$ cat config.mk
export PLATFORM = ihp-sg13g2
export DESIGN_NAME = ps2_key_display_ctrl_flat
export DESIGN_NICKNAME = d
export VERILOG_FILES = /design/src/rtl/ps2_pkg.sv /design/src/rtl/ps2_key_display_ctrl_if.sv /design/src/rtl/ps2_hex_decode.sv /design/src/rtl/ps2_key_display_ctrl.sv /design/src/flat_wrapper.sv
export SDC_FILE = /design/constraint.sdc
export NUM_CORES = 1
export LEC_CHECK = 0
export BUFFER_PORTS_ARGS = -buffer_cell sg13g2_buf_1
export CORE_MARGIN = 22
export CORE_UTILIZATION = 50
export CTS_CLUSTER_SIZE = 4
export DETAILED_ROUTE_END_ITERATION = 16
export PLACE_DENSITY = 0.74
export REMOVE_ABC_BUFFERS = 1
export SKIP_LAST_GASP = 1
export SYNTH_ARGS = -nofsm -noshare
export SYNTH_HDL_FRONTEND = slang
export SYNTH_SLANG_ARGS = --single-unit
$ cat constraint.sdc
create_clock -name clk -period 1.46 [get_ports clk]
set_clock_uncertainty 0.2 [all_clocks]
set_input_delay 0.292 -clock clk [delete_from_list [all_inputs] [get_ports clk]]
set_output_delay 0.292 -clock clk [all_outputs]
set_load 0.1 [all_outputs]
$ cat src/rtl/ps2_pkg.sv
// Shared definitions for the PS/2 keyboard blocks.
// Contents: Set-2 prefix/control byte constants, the prefix FSM state
// encoding, and the geometry of the seven-segment digit word.
package ps2_pkg;

    localparam logic [7:0] BRK_CODE  = 8'hF0;
    localparam logic [7:0] EXT_CODE  = 8'hE0;
    localparam logic [7:0] BKSP_CODE = 8'h66;
    localparam logic [7:0] ESC_CODE  = 8'h76;

    localparam int DIGIT_W    = 5;
    localparam int NUM_DIGITS = 4;
    localparam int BUF_W      = DIGIT_W * NUM_DIGITS;

    typedef enum logic [1:0] {
        IDLE    = 2'd0,
        BRK     = 2'd1,
        EXT     = 2'd2,
        EXT_BRK = 2'd3
    } ps2_state_t;

endpackage

$ cat src/rtl/ps2_key_display_ctrl_if.sv
// Byte stream from the PS/2 receiver into the key display controller.
// Signals: rx_done_tick - one-cycle strobe, rx_data valid in the same cycle
//          rx_data      - received scan-code byte
// Modports: master = byte source (receiver), slave = byte sink (controller).
interface ps2_key_display_ctrl_if;

    logic       rx_done_tick;
    logic [7:0] rx_data;

    modport master (output rx_done_tick, output rx_data);
    modport slave  (input  rx_done_tick, input  rx_data);

endinterface

$ cat src/rtl/ps2_hex_decode.sv
// Combinational Set-2 scan code to hex digit decoder.
// Ports: code   - scan-code byte
//        is_hex - 1 when code is one of the 0-9 / A-F keys
//        hex    - digit value, 0 when is_hex is 0
module ps2_hex_decode (
    input  logic [7:0] code,
    output logic       is_hex,
    output logic [3:0] hex
);

    always_comb begin
        // NOTE: every output gets a default first so no path leaves it
        // unassigned, which would otherwise infer a latch.
        is_hex = 1'b1;
        hex    = 4'h0;
        unique case (code)
            8'h45: hex = 4'h0;
            8'h16: hex = 4'h1;
            8'h1E: hex = 4'h2;
            8'h26: hex = 4'h3;
            8'h25: hex = 4'h4;
            8'h2E: hex = 4'h5;
            8'h36: hex = 4'h6;
            8'h3D: hex = 4'h7;
            8'h3E: hex = 4'h8;
            8'h46: hex = 4'h9;
            8'h1C: hex = 4'hA;
            8'h32: hex = 4'hB;
            8'h21: hex = 4'hC;
            8'h23: hex = 4'hD;
            8'h24: hex = 4'hE;
            8'h2B: hex = 4'hF;
            default: is_hex = 1'b0;
        endcase
    end

endmodule

$ cat src/rtl/ps2_key_display_ctrl.sv
// Turns PS/2 Set-2 scan-code bytes into a 4-digit hex entry buffer for the
// seven-segment driver. Handles F0 (break) and E0 (extended) prefixes with a
// timeout, optional typematic-repeat suppression, Backspace and Esc.
// Ports: clk, rst      - clock, synchronous active-high reset
//        rx            - byte stream from the receiver (slave modport)
//        sevenOut      - digit i in [5i+4:5i] as {en, hex}; digit 0 rightmost
//        key_valid     - one-cycle pulse when a key action hits the buffer
//        key_hex       - value of the last accepted hex key
//        digit_cnt     - number of enabled digits, 0..4
module ps2_key_display_ctrl
    import ps2_pkg::*;
#(
    parameter logic [23:0] PREFIX_TIMEOUT  = 24'd5_000_000,
    parameter bit          REPEAT_SUPPRESS = 1'b1
) (
    input  logic                  clk,
    input  logic                  rst,
    ps2_key_display_ctrl_if.slave rx,
    output logic [BUF_W-1:0]      sevenOut,
    output logic                  key_valid,
    output logic [3:0]            key_hex,
    output logic [2:0]            digit_cnt
);

    ps2_state_t  state, state_next;
    logic [23:0] tmo_cnt;
    logic [7:0]  held;
    logic        tick;
    logic        timeout;
    logic        make_evt;
    logic        accept;
    logic        is_hex;
    logic [3:0]  hex;

    assign tick = rx.rx_done_tick;

    // A byte arriving on the expiry cycle takes priority over the timeout.
    assign timeout = (state != IDLE) && !tick && (tmo_cnt == PREFIX_TIMEOUT - 24'd1);

    ps2_hex_decode u_hex_decode (
        .code   (rx.rx_data),
        .is_hex (is_hex),
        .hex    (hex)
    );

    // State register
    always_ff @(posedge clk) begin
        // NOTE: sequential state uses non-blocking assignments so every
        // register samples pre-edge values regardless of statement order.
        if (rst) state <= IDLE;
        else     state <= state_next;
    end

    // Next-state logic
    always_comb begin
        state_next = state;
        unique case (state)
            IDLE: begin
                if (tick && rx.rx_data == BRK_CODE)      state_next = BRK;
                else if (tick && rx.rx_data == EXT_CODE) state_next = EXT;
            end
            BRK, EXT_BRK: begin
                if (tick || timeout) state_next = IDLE;
            end
            EXT: begin
                if (tick && rx.rx_data == BRK_CODE) state_next = EXT_BRK;
                else if (tick || timeout)           state_next = IDLE;
            end
            default: state_next = IDLE;
        endcase
    end

    // Output decode: which byte actions apply this cycle
    always_comb begin
        make_evt = (state == IDLE) && tick &&
                   (rx.rx_data != BRK_CODE) && (rx.rx_data != EXT_CODE);
        accept   = make_evt && !(REPEAT_SUPPRESS && (rx.rx_data == held));
    end

    // Prefix timeout counter: cleared on every byte and whenever the FSM
    // is (or is about to be) idle, so it measures silence within a prefix.
    always_ff @(posedge clk) begin
        if (rst || tick || state_next == IDLE) tmo_cnt <= '0;
        else                                   tmo_cnt <= tmo_cnt + 24'd1;
    end

    // Held key and entry buffer
    always_ff @(posedge clk) begin
        if (rst) begin
            held      <= 8'h00;
            sevenOut  <= '0;
            key_valid <= 1'b0;
            key_hex   <= 4'h0;
            digit_cnt <= 3'd0;
        end else begin
            key_valid <= 1'b0;
            if (state == BRK && tick && rx.rx_data == held)
                held <= 8'h00;
            if (accept) begin
                held <= rx.rx_data;
                if (is_hex) begin
                    sevenOut  <= {sevenOut[BUF_W-DIGIT_W-1:0], 1'b1, hex};
                    key_hex   <= hex;
                    key_valid <= 1'b1;
                    if (digit_cnt != 3'(NUM_DIGITS)) digit_cnt <= digit_cnt + 3'd1;
                end else if (rx.rx_data == BKSP_CODE) begin
                    sevenOut  <= {{DIGIT_W{1'b0}}, sevenOut[BUF_W-1:DIGIT_W]};
                    key_valid <= 1'b1;
                    if (digit_cnt != 3'd0) digit_cnt <= digit_cnt - 3'd1;
                end else if (rx.rx_data == ESC_CODE) begin
                    sevenOut  <= '0;
                    digit_cnt <= 3'd0;
                    key_valid <= 1'b1;
                end
            end
        end
    end

endmodule

$ cat src/flat_wrapper.sv
// flat-port wrapper written by rule: the top's interface ports become plain ports
module ps2_key_display_ctrl_flat import ps2_pkg::*;
#(
    parameter logic [23:0] PREFIX_TIMEOUT  = 24'd5_000_000,
    parameter bit          REPEAT_SUPPRESS = 1'b1
)
  (clk, rst, sevenOut, key_valid, key_hex, digit_cnt, rx_rx_done_tick, rx_rx_data);
  ps2_key_display_ctrl_if rx_i ();
  input  logic clk;
  input  logic rst;
  output logic [BUF_W-1:0] sevenOut;
  output logic key_valid;
  output logic [3:0] key_hex;
  output logic [2:0] digit_cnt;
  input wire logic [$bits(rx_i.rx_done_tick)-1:0] rx_rx_done_tick;
  input wire logic [$bits(rx_i.rx_data)-1:0] rx_rx_data;
  assign rx_i.rx_done_tick = rx_rx_done_tick;
  assign rx_i.rx_data = rx_rx_data;
  ps2_key_display_ctrl #(.PREFIX_TIMEOUT(PREFIX_TIMEOUT), .REPEAT_SUPPRESS(REPEAT_SUPPRESS)) u_core (.clk(clk), .rst(rst), .rx(rx_i), .sevenOut(sevenOut), .key_valid(key_valid), .key_hex(key_hex), .digit_cnt(digit_cnt));
endmodule
==> flow_summary.toml, run 1 <==
[status]
violations = "fanout limit, setup timing"
outcome = "complete, but fails checks"

[detailed_routing]
post_drt_wl_per_cell_um = 20.7
drt_first_pass_iters = 4
vias = 3508
wirelength_um = 12800
via_per_inst = 5.64
postRouteAntennaNets = 0
drtIter0Drc = 258
drc_errors = 0

[run]
maxCapViolations = 0

[layout]
fill_cells = 592
stdcell_count = 622
final-seq-area_mm2 = 0.00305
syn_to_final_growth_pct = 38.2
drive_above_1_share_pct = 22.2
multi_input_area_mm2 = 0.00323
diodes = 0
nets = 633

[sta]
min_period_ps = 1500
worstMarginPinSlew_ps = 418
timing.final.ws_setup_ps = -39.6
finalSetupViolations = 13
period_share_pct = 103
finalSetupTns_ps = -270
report.final.slew_viol_count = 0
drv_fanout = 1
fmax_ghz = 0.667
hold_viol = 0
relSlewSlack_pct = 83.3
rsz0062_at_grt = "true"

[yosys]
synth.top_cell.area_share_pct = 47.6
postSynthAreaPerCell_um2 = 16.1
ys_seq_elements = 62
ys_seq_area_share_pct = 47.6
ys_types = 32
synth_area_leaders = "dfrbpq_1 48%, nor2_1 6.3%, xor2_1 5.2%"
yosys_warnings = 1
synth_area_leader_cell = "dfrbpq_1"
yosys_most_used_dff = "dfrbpq_1"
netlist_instances = 397
netlist_area_mm2 = 0.00638

[grt]
grt_pass1_wl_um = 20200
grt_max_degree = 17
gr-usage-all-layers_pct = 7.15
antenna_found_initial = 0
grt_overflow = 0
first_global_vias = 3487

[setup_path]
required_ps = 1450
crit_chain = "xor2_1 > nor4_2 > a221oi_1 > buf_2 > o21ai_1 > buf_8 > buf_8 > a221oi_1 > nor3_1"
crit_buf_inv = 3
worstReg2RegStart = "u_core.held[4]"
cp_top_family = "buffers and inverters"
crit_fanout = 8
r2r-end = "u_core.sevenOut[14]"
criticalPathCategory = "reg -> reg"
cp_slowest_stage_delay_ps = 190
critPathLaunchType = "flop"
crit_arrival_ps = 1490
reg2reg_slack_ps = -40
critPathLaunch = "u_core.held[4]"
cp-end-kind = "flop"
cpMaxStageDelayCell = "dfrbpq_2"
reg2regPathDepth = 9

[placed_design]
dp.cells = 592
dp_worst_setup_slack_ps = -354
dp_hpwl_um = 9350
gp_congestion = 0.533
port_buffers = 38

[clock_network]
cts_max_level = 4
insertion_delay_ps = 330
cts_buffers = 17
cts.sinks = 62
clk_pin_slew_worst_paths_ps = 30
root_buffer = "buf_4"
clockBufferDepth = 2
cts_tree = "done"

[hold_path]
hp-class = "in -> reg"
whs_endpoint = "u_core.held[0]"
hold_depth = 4
min_from = "rx_rx_data[0]"

[floorplan]
initial_core_util_pct = 51.6
io_pins = 39
die-area_mm2 = 0.0246
die_w_um = 157
rows = 29
core_area_mm2 = 0.0124
die_h_um = 157
tap_cells = 0

[power]
vdd_drop_max_v = 0.00706
p_per_area_mw_per_mm2 = 450
finalPower_w = 0.00397
leakage_nw = 278
sequential cells by signal, indices dropped and copies added, names as in the netlist:
register	flops
u_core.tmo_cnt	24
u_core.key_valid	1
u_core.digit_cnt	3
u_core.key_hex	4
u_core.held	8
u_core.sevenOut	20
u_core.state	2
cell usage after synthesis (5+ instances only):
library cell	number
buf_4	6
nor4_1	6
a21o_1	5
a221oi_1	12
and2_1	16
a22oi_1	22
inv_1	5
buf_1	7
xnor2_1	11
o21ai_1	14
nand3_1	11
xor2_1	23
dfrbpq_1	62
nand3b_1	6
buf_2	12
nor2_1	55
a21oi_1	15
nand2_1	28
nand2b_1	7
nor3_1	19
nand4_1	11
nor2b_1	25
kinds of logic (layout without fill, tap and decap cells):
family / after synthesis / in the layout / synth area share, %
other: 1 / 62 / 0.114
AND/OR/NAND/NOR: 201 / 201 / 28.3
XOR/XNOR: 34 / 34 / 7.73
flip-flops: 62 / 62 / 47.6
buffers and inverters: 31 / 195 / 4.66
AO/OA/AOI/OAI: 68 / 68 / 11.6
cells in the final DEF (no fill, tap or decap), types with 7 or more instances in the layout:
| master | instances |
|---|---|
| xor2_1 | 23 |
| nand2b_1 | 7 |
| a22oi_1 | 22 |
| nand2_1 | 25 |
| buf_1 | 105 |
| nand4_1 | 11 |
| o21ai_1 | 14 |
| nand3_1 | 11 |
| buf_2 | 43 |
| a221oi_1 | 12 |
| dfrbpq_2 | 7 |
| nor3_1 | 14 |
| dfrbpq_1 | 55 |
| nor2b_1 | 20 |
| and2_1 | 14 |
| nor2_2 | 22 |
| tiehi | 62 |
| nor2_1 | 34 |
| xnor2_1 | 11 |
| buf_8 | 35 |
| a21oi_1 | 11 |
stage by stage:
stage                     util, %  area (um2)  hold slack, ps
final                        71.3        8820            94.5
after global routing         71.3        8820            90.4
after CTS                    68.9        8520            73.8
after detailed placement     64.5        7970            99.2
after global placement       64.5        7970            96.9
after floorplan                 -        6560            83.3
repair_timing:
action / CTS / global route
setup buffers: 10 / 5
hold buffers: 1 / 0
cloned: 0 / 0
gates resized for setup: 14 / 60
endpoints found under the hold margin: 2 / 0
pin swaps: 19 / 45
setup endpoints to repair: 47 / 61
tightest hold or removal path, cell delays in order:
cell and delay [ps]:
buf_1 90, buf_1 90, a22oi_1 70, nor2_1 40
how the worst max path moves through the flow:
stage,to,slack [ps],depth (start not counted)
CTS,u_core.sevenOut[7],-40,9
floorplan,u_core.digit_cnt[1],-800,6
detailed placement,u_core.sevenOut[9],-350,11
global placement,u_core.sevenOut[14],-340,10
global route,u_core.sevenOut[10],-120,9
finish,u_core.sevenOut[14],-40,9
cell type report:
cell class              count  area share (%)
clock buffers              17            4.44
repair buffers            171            18.8
clock inverters             2           0.123
multi-input cells         303            36.6
flip-flops and latches     62            34.6
inverters                   5           0.329
tie cells                  62            5.10
where the power goes:
part | total (W) | switching [W] | internal [W]
registers | 0.00234 | 0.0000129 | 0.00233
clock network | 0.00131 | 0.000480 | 0.000827
logic | 0.000316 | 0.000192 | 0.000123
per-layer routing:
layer,GRT usage [%],up-vias,wire length (um)
Metal1,-,1825,-
Metal4,0.171,4,573
Metal3,10.4,124,5180
Metal5,0,-,12
Metal2,19.2,1555,7080
Note: power is estimated with default switching activity, not from simulation.
==> run 2, diff against run 1 <==
--- a/config.mk
+++ b/config.mk
@@ -10,7 +10,7 @@
 export CORE_UTILIZATION = 50
 export CTS_CLUSTER_SIZE = 4
 export DETAILED_ROUTE_END_ITERATION = 16
-export PLACE_DENSITY = 0.74
+export PLACE_DENSITY = 0.71
 export REMOVE_ABC_BUFFERS = 1
 export SKIP_LAST_GASP = 1
 export SYNTH_ARGS = -nofsm -noshare
==> constraint.sdc (replaced) <==
create_clock -name clk -period 1.9 [get_ports clk]
set_clock_uncertainty 0.2 [all_clocks]
set_input_delay 0.38 -clock clk [delete_from_list [all_inputs] [get_ports clk]]
set_output_delay 0.38 -clock clk [all_outputs]
set_load 0.1 [all_outputs]
==> flow_summary.toml, run 2 (synthesized netlist as in run 1, its figures left out) <==
[setup_path]
crit_chain = "nor4_1 > nand4_1 > nor4_1 > nand4_1 > nor2b_1 > nand2_1 > buf_2 > nor2_1"
cp_top_family = "simple AND/OR/NAND/NOR gates"
criticalPathCategory = "reg -> reg"
crit_buf_inv = 1
worstReg2RegStart = "u_core.tmo_cnt[10]"
r2r-end = "u_core.tmo_cnt[6]"
required_ps = 1920
reg2regPathDepth = 8
critPathLaunchType = "flop"
cpMaxStageDelayCell = "dfrbpq_1"
crit_arrival_ps = 1650
crit_fanout = 8
cp_slowest_stage_delay_ps = 210
reg2reg_slack_ps = 270
cp-end-kind = "flop"

[layout]
reg_top3 = "u_core.tmo_cnt x24, u_core.sevenOut x20, u_core.held x8"
nets = 570
fill_cells = 677
diodes = 0
fin_util_pct = 63.6
syn_to_final_growth_pct = 23.2
stdcell_area_mm2 = 0.00786
regMostFlops = "u_core.tmo_cnt"
final_cell_mix = "92 x buf_1, 62 x dfrbpq_1, 62 x tiehi, 55 x nor2_1, 28 x nand2_1"
drive_above_1_share_pct = 6.98
largest_register_ff_count = 24
final_common_cell = "buf_1"

[placed_design]
dp_hpwl_um = 8930
dp_worst_setup_slack_ps = -13.3
place_area_mm2 = 0.00746
port_buffers = 38
gp_congestion = 0.522

[clock_network]
cts_tree = "done"
clockBufferDepth = 2
cts_max_level = 4
root_buffer = "buf_4"
holdBufCountCts = 0
insertion_delay_ps = 330
cts_buffers = 17
cts.sinks = 62
post-cts-setup-buffers = 0
clk_pin_slew_worst_paths_ps = 30
cts_resized = 0

[detailed_routing]
wirelength_um = 11500
wl_metal3_um = 5000
vias = 3194
dr_wl_metal4_um = 486
drtIter0Drc = 173
highest_layer = "Metal4"
drt_first_pass_iters = 4
via_per_inst = 5.71
drc_errors = 0
post_drt_wl_per_cell_um = 20.6
drt-metal2-wl_um = 6010
postRouteAntennaNets = 0

[sta]
relSlewSlack_pct = 83.1
report.final.slew_viol_count = 0
fmax_ghz = 0.612
min_period_ps = 1630
whs_ps = 104
drv_fanout = 1
timing.final.ws_setup_ps = 267
worstMarginPinSlew_ps = 424
hold_viol = 0
period_share_pct = 86.0
rsz0062_at_grt = "false"
finalSetupViolations = 0

[power]
leakage_nw = 312
finalPower_w = 0.00300
p_per_area_mw_per_mm2 = 382
vdd_drop_max_v = 0.00454

[floorplan]
rows = 29
die_h_um = 157
io_pins = 39
die-area_mm2 = 0.0246
tap_cells = 0
core_area_mm2 = 0.0124
die_w_um = 157
initial_core_util_pct = 51.6

[hold_path]
hp-class = "reg -> reg"
whs_endpoint = "u_core.key_hex[1]"
min_from = "u_core.key_hex[1]"
hold_depth = 2

[grt]
grt_overflow = 0
gr-usage-all-layers_pct = 6.73
grt_max_degree = 17
first_global_vias = 3231
grt_pass1_wl_um = 18900
antenna_found_initial = 0

[run]
maxCapViolations = 0

[status]
violations = "fanout limit"
outcome = "complete, but fails checks"
[run 2: tightest hold or removal path, cell delays in order (launching register included)]
cell and delay, ps:
dfrbpq_1 170, o21ai_1 40, a21oi_1 50
[run 2: routing by layer]
layer | up-vias | global-route usage, %
Metal1 | 1694 | -
Metal2 | 1401 | 17.3
Metal3 | 99 | 10.1
Metal4 | 0 | 0.457
Metal5 | - | 0
[run 2: area by class of cell]
class	instances	area, um2	area share, %
clock inverter	2	10.9	0.138
timing repair buffer	108	905	11.5
sequential	62	3040	38.6
tie	62	450	5.72
inverter	5	27.2	0.346
clock buffer	17	392	4.98
multi-input combinational	303	3040	38.7
[run 2: where the power goes]
group          switching, W  total, W  internal (W)
combinational      0.000134  0.000200     0.0000660
sequential       0.00000934   0.00180       0.00179
clock              0.000368   0.00100      0.000636
total              0.000511   0.00300       0.00249
[run 2: metrics by stage]
stage	std cells	setup TNS (ps)
floorplan	432	-8700
global placement	540	0
detailed placement	540	-57.6
CTS	559	0
global route	559	0
finish	559	0
[run 2: worst max-delay path by stage]
| stage | from | end | slack (ps) | cells past startpoint |
|---|---|---|---|---|
| after floorplan | rx_rx_data[7] | u_core.digit_cnt[1] | -440 | 6 |
| after global placement | rx_rx_data[1] | u_core.sevenOut[1] | 10 | 10 |
| after detailed placement | rx_rx_data[1] | u_core.sevenOut[3] | -10 | 10 |
| after CTS | u_core.tmo_cnt[10] | u_core.tmo_cnt[6] | 230 | 8 |
| after global routing | u_core.tmo_cnt[10] | u_core.tmo_cnt[2] | 110 | 8 |
| final | u_core.tmo_cnt[10] | u_core.tmo_cnt[6] | 270 | 8 |
==> run 3, diff against run 2 <==
--- a/config.mk
+++ b/config.mk
@@ -6,7 +6,7 @@
 export NUM_CORES = 1
 export LEC_CHECK = 0
 export BUFFER_PORTS_ARGS = -buffer_cell sg13g2_buf_1
-export CORE_MARGIN = 22
+export CORE_MARGIN = 35
 export CORE_UTILIZATION = 50
 export CTS_CLUSTER_SIZE = 4
 export DETAILED_ROUTE_END_ITERATION = 16
==> flow_summary.toml, run 3 (synthesized netlist as in run 1, its figures left out) <==
[sta]
relSlewSlack_pct = 82.6
period_share_pct = 88.8
whs_ps = 44.7
rsz0062_at_grt = "false"
min_period_ps = 1690
finalSetupViolations = 0
hold_viol = 0
fmax_ghz = 0.593
drv_fanout = 1
finalSetupTns_ps = 0
timing.final.ws_setup_ps = 213
worstMarginPinSlew_ps = 437
report.final.slew_viol_count = 0

[placed_design]
port_buffers = 38
gp_congestion = 0.485
dp_hpwl_um = 9740
dp_worst_setup_slack_ps = -125

[floorplan]
io_pins = 39
tap_cells = 0
die-area_mm2 = 0.0335
die_w_um = 183
initial_core_util_pct = 51.6
core_area_mm2 = 0.0124
die_h_um = 183
rows = 29

[detailed_routing]
vias = 3196
wirelength_um = 12200
drc_errors = 0
wl_metal3_um = 5010
drt-metal2-wl_um = 6490
drtIter0Drc = 218
via_per_inst = 5.64
drt_first_pass_iters = 4
dr_wl_metal4_um = 662
post_drt_wl_per_cell_um = 21.5
postRouteAntennaNets = 0

[hold_path]
hp-class = "in -> reg"
hold_depth = 2

[grt]
first_global_vias = 3201
grt_pass1_wl_um = 19600
gr-usage-all-layers_pct = 5.03
grt_overflow = 0
antenna_found_initial = 0
grt_max_degree = 17

[clock_network]
cts_buffers = 17
cts_max_level = 4
cts.sinks = 62
root_buffer = "buf_4"
clockBufferDepth = 2
post-cts-setup-buffers = 0
cts_resized = 0
cts_tree = "done"
clk_pin_slew_worst_paths_ps = 30
holdBufCountCts = 0
insertion_delay_ps = 330

[power]
leakage_nw = 316
p_int_w = 0.00249
clockPowerShare_pct = 33.3
p_sw_share_pct = 16.9
p_per_area_mw_per_mm2 = 381
p_seq_share_pct = 60.0
pwr-share-comb_pct = 6.7
vdd_drop_max_v = 0.00701
power.switching_w = 0.000508

[layout]
reg_top3 = "u_core.tmo_cnt x24, u_core.sevenOut x20, u_core.held x8"
fin_util_pct = 63.6
largest_register_ff_count = 24
syn_to_final_growth_pct = 23.3
final_common_cell = "buf_1"
regMostFlops = "u_core.tmo_cnt"
drive_above_1_share_pct = 6.00
nets = 578
final_cell_mix = "105 x buf_1, 62 x dfrbpq_1, 62 x tiehi, 55 x nor2_1, 28 x nand2_1"
diodes = 0

[setup_path]
required_ps = 1910
crit_arrival_ps = 1700
criticalPathCategory = "reg -> reg"
cp-end-kind = "flop"
crit_fanout = 7
reg2regPathDepth = 8
critPathLaunchType = "flop"

[status]
outcome = "complete, but fails checks"
violations = "fanout limit"

[run]
maxCapViolations = 0
[run 3: cell type report]
class	instances	area, um2
Clock inverter	2	10.9
Timing Repair Buffer	116	911
Fill cell	647	4500
Inverter	5	27.2
Clock buffer	17	392
Tie cell	62	450
Sequential cell	62	3040
Multi-Input combinational cell	303	3040
[run 3: per-layer routing]
metal	up-vias	track usage, %	part of all wire, %
Metal2	1381	13.6	53
Metal3	105	7.15	41
Metal4	0	0.0908	5.4
Metal1	1710	-	-
Metal5	-	0	0
[run 3: path summary, 6_finish.rpt]
kind                            end  slack [ps]          startpoint
setup / recovery  u_core.tmo_cnt[5]         210  u_core.tmo_cnt[10]
hold / removal      u_core.state[0]          40                 rst
setup reg to reg  u_core.tmo_cnt[5]         210  u_core.tmo_cnt[10]
hold reg to reg   u_core.tmo_cnt[0]         110   u_core.tmo_cnt[0]
[run 3: worst max-delay path, stage by stage, from the launching register on]
cell and delay, ps:
dfrbpq_1 200, nor4_1 170, nand4_1 180, nor4_1 160, nand4_1 150, nor2b_1 130, nand2_1 130, buf_1 180
nor2_1 60
[run 3: power by group through the flow]
stage	clock network (W)	logic, W	registers, W
floorplan	0	0.0000819	0.00185
global placement	0	0.000193	0.00182
detailed placement	0	0.000197	0.00182
CTS	0.00102	0.000198	0.00180
global route	0.00107	0.000220	0.00180
finish	0.000999	0.000200	0.00180
[run 3: metrics by stage]
| step | cells | total power [W] | cell area (um2) |
|---|---|---|---|
| detailed placement | 548 | 0.00201 | 7470 |
| CTS | 567 | 0.00301 | 7870 |
| finish | 567 | 0.00300 | 7870 |
| global placement | 548 | 0.00201 | 7470 |
| global route | 567 | 0.00309 | 7870 |
| floorplan | 432 | 0.00193 | 6560 |
